### src/rtl/fetch_queue_stage.sv
// Instruction-fetch stage: drives a 1-cycle-latency instruction memory and buffers
// returned instructions in a small prefetch queue handed to ID over valid/ready.
module fetch_queue_stage #(
    parameter int              XLEN     = 32,
    parameter int              ILEN     = 32,
    parameter int              QDEPTH   = 4,
    parameter logic [XLEN-1:0] RESET_PC = '0,
    parameter int              PC_STEP  = 4
) (
    input  logic                        clk,
    input  logic                        rst,
    input  logic                        redirect_valid,
    input  logic [XLEN-1:0]             redirect_pc,
    output logic                        imem_req,
    output logic [XLEN-1:0]             imem_addr,
    input  logic [ILEN-1:0]             imem_rdata,
    output logic                        id_valid,
    input  logic                        id_ready,
    output logic [ILEN-1:0]             id_inst,
    output logic [XLEN-1:0]             id_pc,
    output logic [XLEN-1:0]             id_pc_next,
    output logic [XLEN-1:0]             pc_current,
    output logic [$clog2(QDEPTH+1)-1:0] q_count
);
    localparam int              AW   = $clog2(QDEPTH);
    localparam int              CW   = $clog2(QDEPTH+1);
    localparam int              OW   = CW + 1;
    localparam logic [OW-1:0]   QD   = OW'(QDEPTH);
    localparam logic [XLEN-1:0] STEP = XLEN'(PC_STEP);

    logic [XLEN-1:0] pc;
    logic [XLEN-1:0] inflight_pc;
    logic            inflight;
    logic [AW-1:0]   rd_ptr;
    logic [AW-1:0]   wr_ptr;
    logic [CW-1:0]   count;
    logic [OW-1:0]   occ;
    logic            push;
    logic            pop;

    logic [ILEN-1:0] q_inst [QDEPTH];
    logic [XLEN-1:0] q_pc   [QDEPTH];

    // Eligibility counts the in-flight response so the queue can never overflow.
    assign occ      = {1'b0, count} + {{CW{1'b0}}, inflight};
    assign imem_req = rst & ~redirect_valid & (occ < QD);
    assign imem_addr  = pc;
    assign pc_current = pc;
    assign q_count    = count;

    assign id_valid   = (count != '0);
    assign id_inst    = id_valid ? q_inst[rd_ptr] : '0;
    assign id_pc      = id_valid ? q_pc[rd_ptr] : '0;
    assign id_pc_next = id_valid ? q_pc[rd_ptr] + STEP : '0;

    // A redirect squashes both the returning response and any ID pop.
    assign push = inflight & ~redirect_valid;
    assign pop  = id_valid & id_ready & ~redirect_valid;

    always_ff @(posedge clk or negedge rst) begin
        if (!rst) begin
            pc          <= RESET_PC;
            inflight    <= 1'b0;
            inflight_pc <= '0;
            rd_ptr      <= '0;
            wr_ptr      <= '0;
            count       <= '0;
        end else if (redirect_valid) begin
            pc       <= redirect_pc;
            inflight <= 1'b0;
            rd_ptr   <= '0;
            wr_ptr   <= '0;
            count    <= '0;
        end else begin
            inflight <= imem_req;
            if (imem_req) begin
                pc          <= pc + STEP;
                inflight_pc <= pc;
            end
            if (push) wr_ptr <= wr_ptr + AW'(1);
            if (pop)  rd_ptr <= rd_ptr + AW'(1);
            if (push && !pop)      count <= count + CW'(1);
            else if (pop && !push) count <= count - CW'(1);
        end
    end

    // Payload storage needs no reset: empty slots are masked at the output.
    always_ff @(posedge clk) begin
        if (push) begin
            q_inst[wr_ptr] <= imem_rdata;
            q_pc[wr_ptr]   <= inflight_pc;
        end
    end

    assert property (@(posedge clk) disable iff (!rst) occ <= QD);

endmodule

### config.mk
export PLATFORM = asap7
export DESIGN_NAME = fetch_queue_stage
export DESIGN_NICKNAME = d
export VERILOG_FILES = /design/src/rtl/fetch_queue_stage.sv
export SDC_FILE = /design/constraint.sdc
export NUM_CORES = 1
export LEC_CHECK = 0
export ABC_AREA = 1
export BUFFER_PORTS_ARGS = -buffer_cell BUFx2_ASAP7_75t_R
export CELL_PAD_IN_SITES_DETAIL_PLACEMENT = 1
export CELL_PAD_IN_SITES_GLOBAL_PLACEMENT = 1
export CORE_UTILIZATION = 47
export CORNER = WC
export CTS_CLUSTER_DIAMETER = 20
export DETAILED_ROUTE_END_ITERATION = 8
export PLACE_DENSITY_LB_ADDON = 0.08
export SYNTH_ARGS = -nofsm -noshare
export SYNTH_HDL_FRONTEND = slang
export SYNTH_SLANG_ARGS = --single-unit
### constraint.sdc
# times in ps, capacitances in fF
create_clock -name clk -period 660 [get_ports clk]
set_input_delay 132 -clock clk [delete_from_list [all_inputs] [get_ports clk]]
set_output_delay 132 -clock clk [all_outputs]
set_load 5 [all_outputs]
==> results by group, run 1 <==
Synthesis
  • Synthesized instance count: 1903
  • Area leader, netlist: DFFHQNx1
  • Async set-reset flop share out of synthesis: 22.0%
  • Area contributors post-synth: DFFHQNx1 (30%), AO21x1 (16%), NOR2x1 (16%)
  • YS warnings: 1
  • Yosys reg bits: 328
  • Syn Std Cell Area: 246 um2
  • Sequential area share after synthesis: 41.5%
  • Post-synth cell types: 37
  • Area fraction of the dominant cell type after synthesis: 30.4%
  • Synth Flop Type: DFFHQNx1
  • Avg Cell Area, Syn: 0.129 um2
  • Synth top cells by count: AO21x1 (451), NOR2x1 (449), DFFHQNx1 (256)
  • Most numerous cell in the Yosys netlist: AO21x1

Clock tree
  • CTS tree: done
  • Clk slew on worst S/H paths: 24 ps
  • CTS sink count: 328
  • Root buf cell: BUFx8
  • Latest clock arrival within the worst-skew pair: 133 ps
  • H-tree depth: 1
  • CTS Buffer Depth: 3
  • Num CTS Buffers: 21
  • Count of hold-fix buffers inserted at cts: 0

Timing
  • Setup WS post-layout: -124 ps
  • Final Max Slew Viols: 0
  • Maximum clock rate: 1280 MHz
  • Tmin final: 784 ps
  • RSZ-0062 raised after global routing: yes
  • Slew margin rel.: 8.64%
  • Worst-margin pin slew: 292 ps
  • Final setup viols: 79
  • Skew final: 14.7 ps
  • Final Hold Fails: 0
  • Final period util: 119%

Run
  • MaxCap Viol Count: 0

Critical path
  • Critical path type: reg2out
  • CP required: 528 ps
  • Worst Path Arrival: 652 ps
  • Crit-path max FO: 9
  • Critical path endpoint category: output pin
  • Startpoint Class: flop

Routing
  • Antenna Nets Post-Route: 0
  • # DRC: 0
  • TritonRoute pass-1 iters: 4
  • Via count: 17421
  • DR iter-0 viols: 349
  • Via density: 7.18
  • DR WL/cell: 2.38 um
  • Post-Route WL: 5760 um

Power
  • Sequential Power Share: 33.7%
  • Clock power frac: 13.8%
  • Switching Share: 40.6%
  • Leak: 3390 nW
  • Int Pwr: 1.50 mW
  • Combinational share of power: 52.5%
  • Power per cell area: 8770 nW/um2
  • Peak supply drop: 0.00233 V
  • Psw: 1.02 mW
  • Total power: 2.52 mW

Finish
  • Final net count: 2314
  • Post-Route Utilization: 55.7%
  • Fill count: 3659
  • Ant diodes: 0
  • Share of layout cells above drive strength 1: 24.8%
  • Layout Cells excl Fill: 2426
  • P&R area growth vs syn: 17.1%

Placed design
  • Input/output buffers: 232
  • Dpl ws: -40.4 ps
  • Hpwl dp: 4020 um
  • Placer Congestion: 0.560
  • Dpl cells: 2334

Global route
  • Total track usage: 11.0%
  • Largest net degree at the start of global routing: 81
  • Vias in the first global route: 16595
  • First-pass GRT wire length: 8940 um
  • GRT overflow: 0

Worst hold path
  • Hold Crit Class: in2reg

Die
  • Die area: 618 um2
  • I/O Pins: 233
  • Die width: 24.9 um
  • Total core area: 517 um2
  • Die height: 24.9 um
  • Initial core utilization: 47.5%
  • Std-Cell Rows: 84

Outcome
  • Failing checks: setup timing
  • Status: finished with violations
state kept, by name, summed over array words and instances (netlist names):
signal,count
imem_addr,32
inflight,1
inflight_pc,32
q_count,3
q_inst,128
q_pc,128
rd_ptr,2
wr_ptr,2
power groups by stage:
| stage | logic (mW) | clock network, mW | registers [mW] |
|---|---|---|---|
| after global placement | 1.20 | 0 | 0.860 |
| final | 1.32 | 0.349 | 0.850 |
| after global routing | 1.39 | 0.368 | 0.859 |
| after floorplan | 0.941 | 0 | 0.845 |
| after detailed placement | 1.21 | 0 | 0.862 |
| after CTS | 1.29 | 0.354 | 0.849 |
routing by layer:
layer | up-vias | global-route usage [%] | wire [um]
M7 | - | 0 | 0
M1 | 6848 | - | -
M4 | 124 | 2.45 | 418
M3 | 692 | 21.9 | 2730
M2 | 9757 | 27.7 | 2500
M6 | 0 | 0 | 0
M5 | 0 | 1.56 | 109
path summary, 6_finish.rpt:
check	end	from	slack, ps	cells past startpoint
worst max-delay path	id_pc_next[27]	rd_ptr[0]	-124	13
worst min-delay path	imem_addr[0]	redirect_pc[0]	26	2
worst max register to register	inflight_pc[13]	q_count[2]	115	6
worst min register to register	q_inst[3][0]	q_inst[3][0]	106	2
max in group asynchronous	imem_addr[14]	rst	524	2
min in group asynchronous	imem_addr[1]	rst	48	2
worst max-delay path: stages (launching register included):
cell         delay [ps]
DFFASRHQNx1          87
BUFx6f               37
BUFx12f              32
BUFx6f               29
OAI21x1              19
OAI22x1              40
NOR2x1               45
NAND2x1              46
NOR2x2               33
NAND2x2              41
INVx2                27
AOI21x1              23
NOR2x1               17
BUFx3                37
kinds of logic after synthesis:
logic type,synth area share [%]
AOI/OAI and AO/OA,27.0
and+or+nand+nor,22.7
DFF,41.5
buffers and inverters,7.57
xor gates and xnor gates,1.11
adders and majority gates,0.0831
other,0.0178
area by class of cell:
type / count / area [um2] / area share (%)
Multi-Input combinational cell: 1300 / 127 / 44.1
Sequential cell: 328 / 102 / 35.4
Inverter: 114 / 5.31 / 1.84
Tie cell: 72 / 3.15 / 1.09
Timing Repair Buffer: 408 / 37.2 / 12.9
Clock inverter: 9 / 1.15 / 0.400
Clock buffer: 27 / 6.98 / 2.43
Tap cell: 168 / 4.90 / 1.70
timing repair:
item | in CTS | in global routing
pin swaps | 66 | 41
gates resized for setup | 141 | 83
setup buffers | 33 | 19
cloned | 5 | 2
setup endpoints to repair | 96 | 95
layout by cell type, fill, tap and decap left out, types with 4 or more instances in the layout:
| cell | n |
|---|---|
| AND2x2 | 28 |
| AND3x1 | 28 |
| AO21x1 | 451 |
| AO22x1 | 21 |
| AOI21x1 | 62 |
| AOI22x1 | 7 |
| BUFx10 | 4 |
| BUFx12f | 14 |
| BUFx16f | 18 |
| BUFx2 | 243 |
| BUFx3 | 103 |
| BUFx4 | 4 |
| BUFx4f | 9 |
| BUFx5 | 5 |
| BUFx6f | 32 |
| DFFASRHQNx1 | 72 |
| DFFHQNx1 | 256 |
| INVx1 | 104 |
| INVx2 | 8 |
| NAND2x1 | 53 |
| NAND2x2 | 19 |
| NOR2x1 | 432 |
| NOR2x2 | 28 |
| NOR3x1 | 5 |
| OA21x2 | 4 |
| OAI21x1 | 87 |
| OAI22x1 | 31 |
| OR3x1 | 6 |
| TIEHIx1 | 72 |
| XOR2x2 | 16 |
metrics by stage:
step                      hold WS (ps)  setup TNS, ps  instance area (um2)
after floorplan                   93.3              0                  249
after global placement             103           -444                  268
after detailed placement           103           -684                  268
after CTS                         21.9          -4404                  284
after global routing              18.8          -6456                  288
final                             26.0          -4325                  288
(Power assumes the default switching activity.)
==> run 2, diff against run 1 <==
--- a/config.mk
+++ b/config.mk
@@ -5,12 +5,12 @@
 export SDC_FILE = /design/constraint.sdc
 export NUM_CORES = 1
 export LEC_CHECK = 0
-export ABC_AREA = 1
 export BUFFER_PORTS_ARGS = -buffer_cell BUFx2_ASAP7_75t_R
 export CELL_PAD_IN_SITES_DETAIL_PLACEMENT = 1
 export CELL_PAD_IN_SITES_GLOBAL_PLACEMENT = 1
-export CORE_UTILIZATION = 47
+export CORE_UTILIZATION = 48
 export CORNER = WC
+export CTS_BUF_LIST = BUFx4_ASAP7_75t_R BUFx8_ASAP7_75t_R
 export CTS_CLUSTER_DIAMETER = 20
 export DETAILED_ROUTE_END_ITERATION = 8
 export PLACE_DENSITY_LB_ADDON = 0.08
==> run 2 against run 1 <==
Compared with the run above: the run still ends with setup timing unresolved; sequential power down 2%; clock power is 16% higher; total power up 7.6%; area after synthesis decreased by 2.5%; maximum frequency fell by 3.0%; count of clock-buffer cells in the layout grew 43; critical path type unchanged.
==> results by group, run 2 <==
Clock tree
  • Num CTS Buffers: 43
  • Count of hold-fix buffers inserted at cts: 0
  • H-tree depth: 2
  • Latest clock arrival within the worst-skew pair: 123 ps
  • CTS Buffer Depth: 3
  • CTS sink count: 328
  • CTS tree: done
  • Clk slew on worst S/H paths: 23 ps
  • Root buf cell: BUFx8

Global route
  • GRT overflow: 0
  • Total track usage: 11.7%
  • Vias in the first global route: 16488
  • First-pass GRT wire length: 8870 um
  • Largest net degree at the start of global routing: 79

Outcome
  • Failing checks: setup timing
  • Status: finished with violations

Die
  • Total core area: 494 um2
  • Initial core utilization: 48.5%
  • Die width: 24.3 um
  • Std-Cell Rows: 82
  • I/O Pins: 233
  • Die area: 592 um2
  • Die height: 24.3 um

Timing
  • Worst-margin pin slew: 256 ps
  • Final period util: 123%
  • Setup TNS: -4545 ps
  • Skew final: 8.67 ps
  • Worst hold slack: 38.1 ps
  • Tmin final: 809 ps
  • Setup WS post-layout: -149 ps
  • Slew margin rel.: 20.0%
  • Final Hold Fails: 0
  • RSZ-0062 raised after global routing: yes
  • Final Max Slew Viols: 0
  • Final setup viols: 63
  • Maximum clock rate: 1240 MHz

Synthesis
  • Post-synth cell types: 36
  • YS warnings: 1
  • Synthesized instance count: 1843
  • Avg Cell Area, Syn: 0.130 um2
  • Area leader, netlist: DFFHQNx1
  • Synth top cells by count: DFFHQNx1 (256), AND2x2 (235), AO21x1 (193)
  • Async set-reset flop share out of synthesis: 22.0%
  • Syn Std Cell Area: 239 um2
  • Sequential area share after synthesis: 42.6%
  • Yosys reg bits: 328
  • Synth Flop Type: DFFHQNx1
  • Area fraction of the dominant cell type after synthesis: 31.2%
  • Area contributors post-synth: DFFHQNx1 (31%), DFFASRHQNx1 (11%), AND2x2 (8.6%)
  • Most numerous cell in the Yosys netlist: DFFHQNx1

Power
  • Total power: 2.71 mW
  • Leak: 3650 nW
  • Peak supply drop: 0.00410 V
  • Power per cell area: 9590 nW/um2

Placed design
  • Dpl ws: -42.4 ps
  • Dpl cells: 2240
  • Input/output buffers: 232
  • Hpwl dp: 3900 um
  • Placer Congestion: 0.553
  • Post-DP Area: 261 um2

Finish
  • Post-Route Utilization: 57.3%
  • Ant diodes: 0
  • Most common cell after layout, fill and taps aside: DFFHQNx1
  • Multi-input gate area: 121 um2
  • Largest regs: q_inst x128, q_pc x128
  • Storage cell area: 102 um2
  • Fill count: 3485
  • Most frequent cells in the layout: DFFHQNx1 (256), AND2x2 (228), BUFx2 (223), AO21x1 (186), NAND2x1 (157)
  • Final Cell Area: 283 um2
  • P&R area growth vs syn: 18.2%
  • Layout Cells excl Fill: 2343
  • Final net count: 2215
  • Share of layout cells above drive strength 1: 44.6%

Critical path
  • Crit-path max FO: 8
  • Slowest cell on the critical path: DFFASRHQNx1
  • Reg2Reg Setup Slack: 75 ps
  • Startpoint Class: flop
  • WP buf/inv: 5
  • Critical path type: reg2out
  • CP required: 528 ps
  • Critical path's largest stage delay: 99 ps
  • CP most frequent cell: BUFx4f
  • Top delay family on crit path: buffers and inverters
  • Worst path cell trace: BUFx6f > BUFx12f > NAND2x1 > OA211x2 > OA222x2 > AND4x1 > BUFx3 > AND2x4 > BUFx4f > NAND3x1 > AND3x4 > BUFx4f
  • Worst Path Arrival: 677 ps
  • Critical path endpoint category: output pin

Worst hold path
  • Hold Crit Class: in2reg

Routing
  • Via density: 7.43
  • TritonRoute pass-1 iters: 4
  • DR WL/cell: 2.53 um
  • Via count: 17420
  • Post-Route WL: 5920 um
  • # DRC: 0
  • DR iter-0 viols: 315
  • Antenna Nets Post-Route: 0

Run
  • MaxCap Viol Count: 0
[run 2: cells by family after synthesis]
kind of cell	after synthesis	synth area share, %
buffers and inverters	327	8.09
xor gates and xnor gates	12	0.804
other	1	0.0183
adders and majority gates	1	0.0853
AOI/OAI and AO/OA	575	26.1
DFF	328	42.6
and+or+nand+nor	599	22.3
[run 2: metal layers]
layer / GRT usage, % / wire, um / up-vias
M7: 0 / 0 / -
M6: 0 / 0 / 0
M5: 2.00 / 137 / 0
M4: 3.55 / 504 / 159
M3: 23.1 / 2740 / 867
M2: 28.6 / 2530 / 9752
M1: - / - / 6642
[run 2: area by class of cell]
class                           count  share of cell area [%]
Tie cell                           72                    1.11
Multi-Input combinational cell   1187                    42.6
Clock inverter                      8                   0.165
Sequential cell                   328                    36.0
Clock buffer                       70                    3.74
Inverter                          156                    2.47
Timing Repair inverter              1                  0.0206
Tap cell                          164                    1.69
Timing Repair Buffer              357                    12.2
[run 2: repair_timing]
item,in CTS,in global routing
pin swaps,10,8
resized for setup,149,96
endpoints found under the setup margin,87,92
setup buffers,9,4
gates cloned,5,7
[run 2: path summary, 6_finish.rpt]
| kind | from | endpoint | cells after the start |
|---|---|---|---|
| max | rd_ptr[0] | id_pc_next[31] | 12 |
| min | redirect_pc[15] | imem_addr[15] | 3 |
| max reg2reg | imem_addr[6] | imem_addr[28] | 7 |
| min reg2reg | q_pc[1][24] | q_pc[1][24] | 1 |
| max in group asynchronous | rst | inflight_pc[11] | 2 |
| min in group asynchronous | rst | imem_addr[0] | 2 |
[run 2: worst register-to-register path: cells and delay by family, from the launching register on]
kind | cells | stage delay [ps]
DFF | 1 | 119
AOI/OAI and AO/OA | 3 | 144
and+or+nand+nor | 4 | 316
[run 2: power breakdown]
part           switching (mW)  leakage (nW)  internal (mW)
Sequential              0.130           954          0.706
Clock                   0.167           199          0.238
Combinational           0.750          2490          0.720
Total                    1.05          3650           1.66
==> run 3, diff against run 2 <==
--- a/config.mk
+++ b/config.mk
@@ -14,6 +14,7 @@
 export CTS_CLUSTER_DIAMETER = 20
 export DETAILED_ROUTE_END_ITERATION = 8
 export PLACE_DENSITY_LB_ADDON = 0.08
+export SETUP_SLACK_MARGIN = 10.0
 export SYNTH_ARGS = -nofsm -noshare
 export SYNTH_HDL_FRONTEND = slang
 export SYNTH_SLANG_ARGS = --single-unit
==> run 3 against run 2 <==
Compared with the run above: wire length increased by 3.1%; count of clock-buffer cells in the layout decreased by 2; the run still ends with setup timing unresolved; die area unchanged; worst hold slack got worse by 2.2 ps; via count increased by 2.0%; non-clock buffer count increased by 30; combinational power increased by 9%; setup slack improved by 2.1 ps; utilization increased by 1.4 points; cell count increased by 1.3%; clock skew increased by 0.33 ps.
==> results by group, run 3 (synthesized netlist as in run 2, its figures left out) <==
Outcome
  • Status: finished with violations
  • Failing checks: setup timing

Die
  • Total core area: 494 um2
  • Die height: 24.3 um
  • Die width: 24.3 um
  • I/O Pins: 233
  • Initial core utilization: 48.5%
  • Std-Cell Rows: 82
  • Die area: 592 um2

Timing
  • Worst-margin pin slew: 239 ps
  • Tmin final: 806 ps
  • Maximum clock rate: 1240 MHz
  • Worst hold slack: 35.9 ps
  • Final Hold Fails: 0
  • Final Max Slew Viols: 0
  • RSZ-0062 raised after global routing: yes
  • Setup WS post-layout: -146 ps
  • Final setup viols: 76
  • Skew final: 9.00 ps
  • Slew margin rel.: 25.3%
  • Final period util: 122%

Critical path
  • Crit-path max FO: 7
  • CP required: 528 ps
  • Startpoint Class: flop
  • Worst Path Arrival: 674 ps
  • Critical path endpoint category: output pin
  • Critical path origin: rd_ptr[0]
  • Critical path type: reg2out
  • Reg2reg start: imem_addr[6]

Clock tree
  • Root buf cell: BUFx8
  • CTS tree: done
  • Num CTS Buffers: 43
  • Clk slew on worst S/H paths: 22 ps
  • Count of hold-fix buffers inserted at cts: 0
  • Latest clock arrival within the worst-skew pair: 122 ps
  • H-tree depth: 2
  • CTS sink count: 328
  • CTS Buffer Depth: 3

Routing
  • # DRC: 0
  • Via density: 7.48
  • DR iter-0 viols: 249
  • Antenna Nets Post-Route: 0
  • Via count: 17767
  • TritonRoute pass-1 iters: 4
  • DR WL/cell: 2.57 um
  • Post-Route WL: 6100 um

Placed design
  • Hpwl dp: 3900 um
  • Dpl ws: -57.7 ps
  • Post-DP Area: 262 um2
  • Input/output buffers: 232
  • Placer Congestion: 0.562

Finish
  • Share of layout cells above drive strength 1: 45.1%
  • Most common cell after layout, fill and taps aside: DFFHQNx1
  • Final Cell Area: 290 um2
  • Final net count: 2245
  • Most frequent cells in the layout: DFFHQNx1 (256), AND2x2 (230), BUFx2 (195), AO21x1 (189), NAND2x1 (168)
  • P&R area growth vs syn: 21.1%
  • Ant diodes: 0
  • Largest regs: q_inst x128, q_pc x128
  • Fill count: 3500

Global route
  • GRT overflow: 0
  • Largest net degree at the start of global routing: 97
  • Total track usage: 12.4%
  • First-pass GRT wire length: 9330 um
  • GRT M3 Usage: 24.5%
  • Vias in the first global route: 17133
  • GR Layer Usage M2: 29.9%
  • GRT busiest layer: M2
  • M4 Use GR: 3.64%

Run
  • MaxCap Viol Count: 0

Power
  • Peak supply drop: 0.00483 V
  • Power per cell area: 9810 nW/um2
  • Total power: 2.84 mW
  • Leak: 3860 nW

Worst hold path
  • Worst Hold Launch: redirect_pc[15]
  • Hold Crit Class: in2reg
## run 3: cell types whose count changed in the layout (fill, tap and decap cells not counted), moves of 3 or more
cell	delta
BUFx6f	+51
BUFx2	-28
NAND2x1	+11
NAND2x2	-11
BUFx12f	+10
BUFx3	-5
AND3x1	-4
INVx3	+4
AND3x2	+3
AO21x1	+3
AO21x2	-3
## run 3: per-stage QoR
| step | instances | util [%] | setup TNS (ps) |
|---|---|---|---|
| 3_5_place_dp | 2244 | 53.0 | -1389 |
| 4_1_cts | 2374 | 58.5 | -5767 |
| 6_report | 2374 | 58.7 | -5814 |
| 2_1_floorplan | 1914 | - | -5.55 |
| 5_1_grt | 2374 | 58.7 | -7345 |
| 3_3_place_gp | 2244 | 53.0 | -1138 |
## run 3: final timing paths
path / slack (ps) / to / cells after the start
worst max-delay path: -146 / id_pc_next[18] / 11
worst min-delay path: 36 / imem_addr[15] / 3
worst max register to register: 78 / imem_addr[28] / 7
worst min register to register: 76 / q_pc[1][25] / 1
max in group asynchronous: 525 / inflight_pc[13] / 2
min in group asynchronous: 69 / imem_addr[1] / 2
## run 3: timing repair
action,in CTS,in global routing
pin swaps,29,14
setup buffers,27,4
endpoints found under the setup margin,92,97
endpoints found under the hold margin,0,0
cloned,26,0
gates resized for setup,330,41
## run 3: cell type report
type                            instances  area [um2]  share of cell area, %
Clock buffer                           68        10.4                   3.58
Clock inverter                         11       0.744                  0.256
Inverter                              156        6.95                   2.40
Multi-Input combinational cell       1187         120                   41.4
Sequential cell                       328         102                   35.2
Tap cell                              164        4.78                   1.65
Tie cell                               72        3.15                   1.09
Timing Repair Buffer                  387        41.9                   14.4
Timing Repair inverter                  1      0.0583                 0.0201
## run 3: where the power goes
part           leakage [nW]  internal (mW)  total (mW)  switching, mW
clock                   200          0.236       0.407          0.170
sequential              954          0.705       0.834          0.128
combinational          2700          0.822        1.60          0.778
total                  3860           1.76        2.84           1.08
## run 3: metal layers
layer / share of wire, % / wire length [um]
M6: 0 / 0
M3: 47 / 2850
M2: 41 / 2530
M4: 9.3 / 568
M5: 2.5 / 155
M7: 0 / 0
## run 3: critical path, stage by stage, from the launching register on
cell         delay, ps
DFFASRHQNx1         94
BUFx6f              44
BUFx12f             33
NAND2x1             18
OA211x2             42
OA222x2             57
BUFx3               31
AND4x2              67
AND3x1              49
NAND2x1             20
OA211x2             58
BUFx6f              32
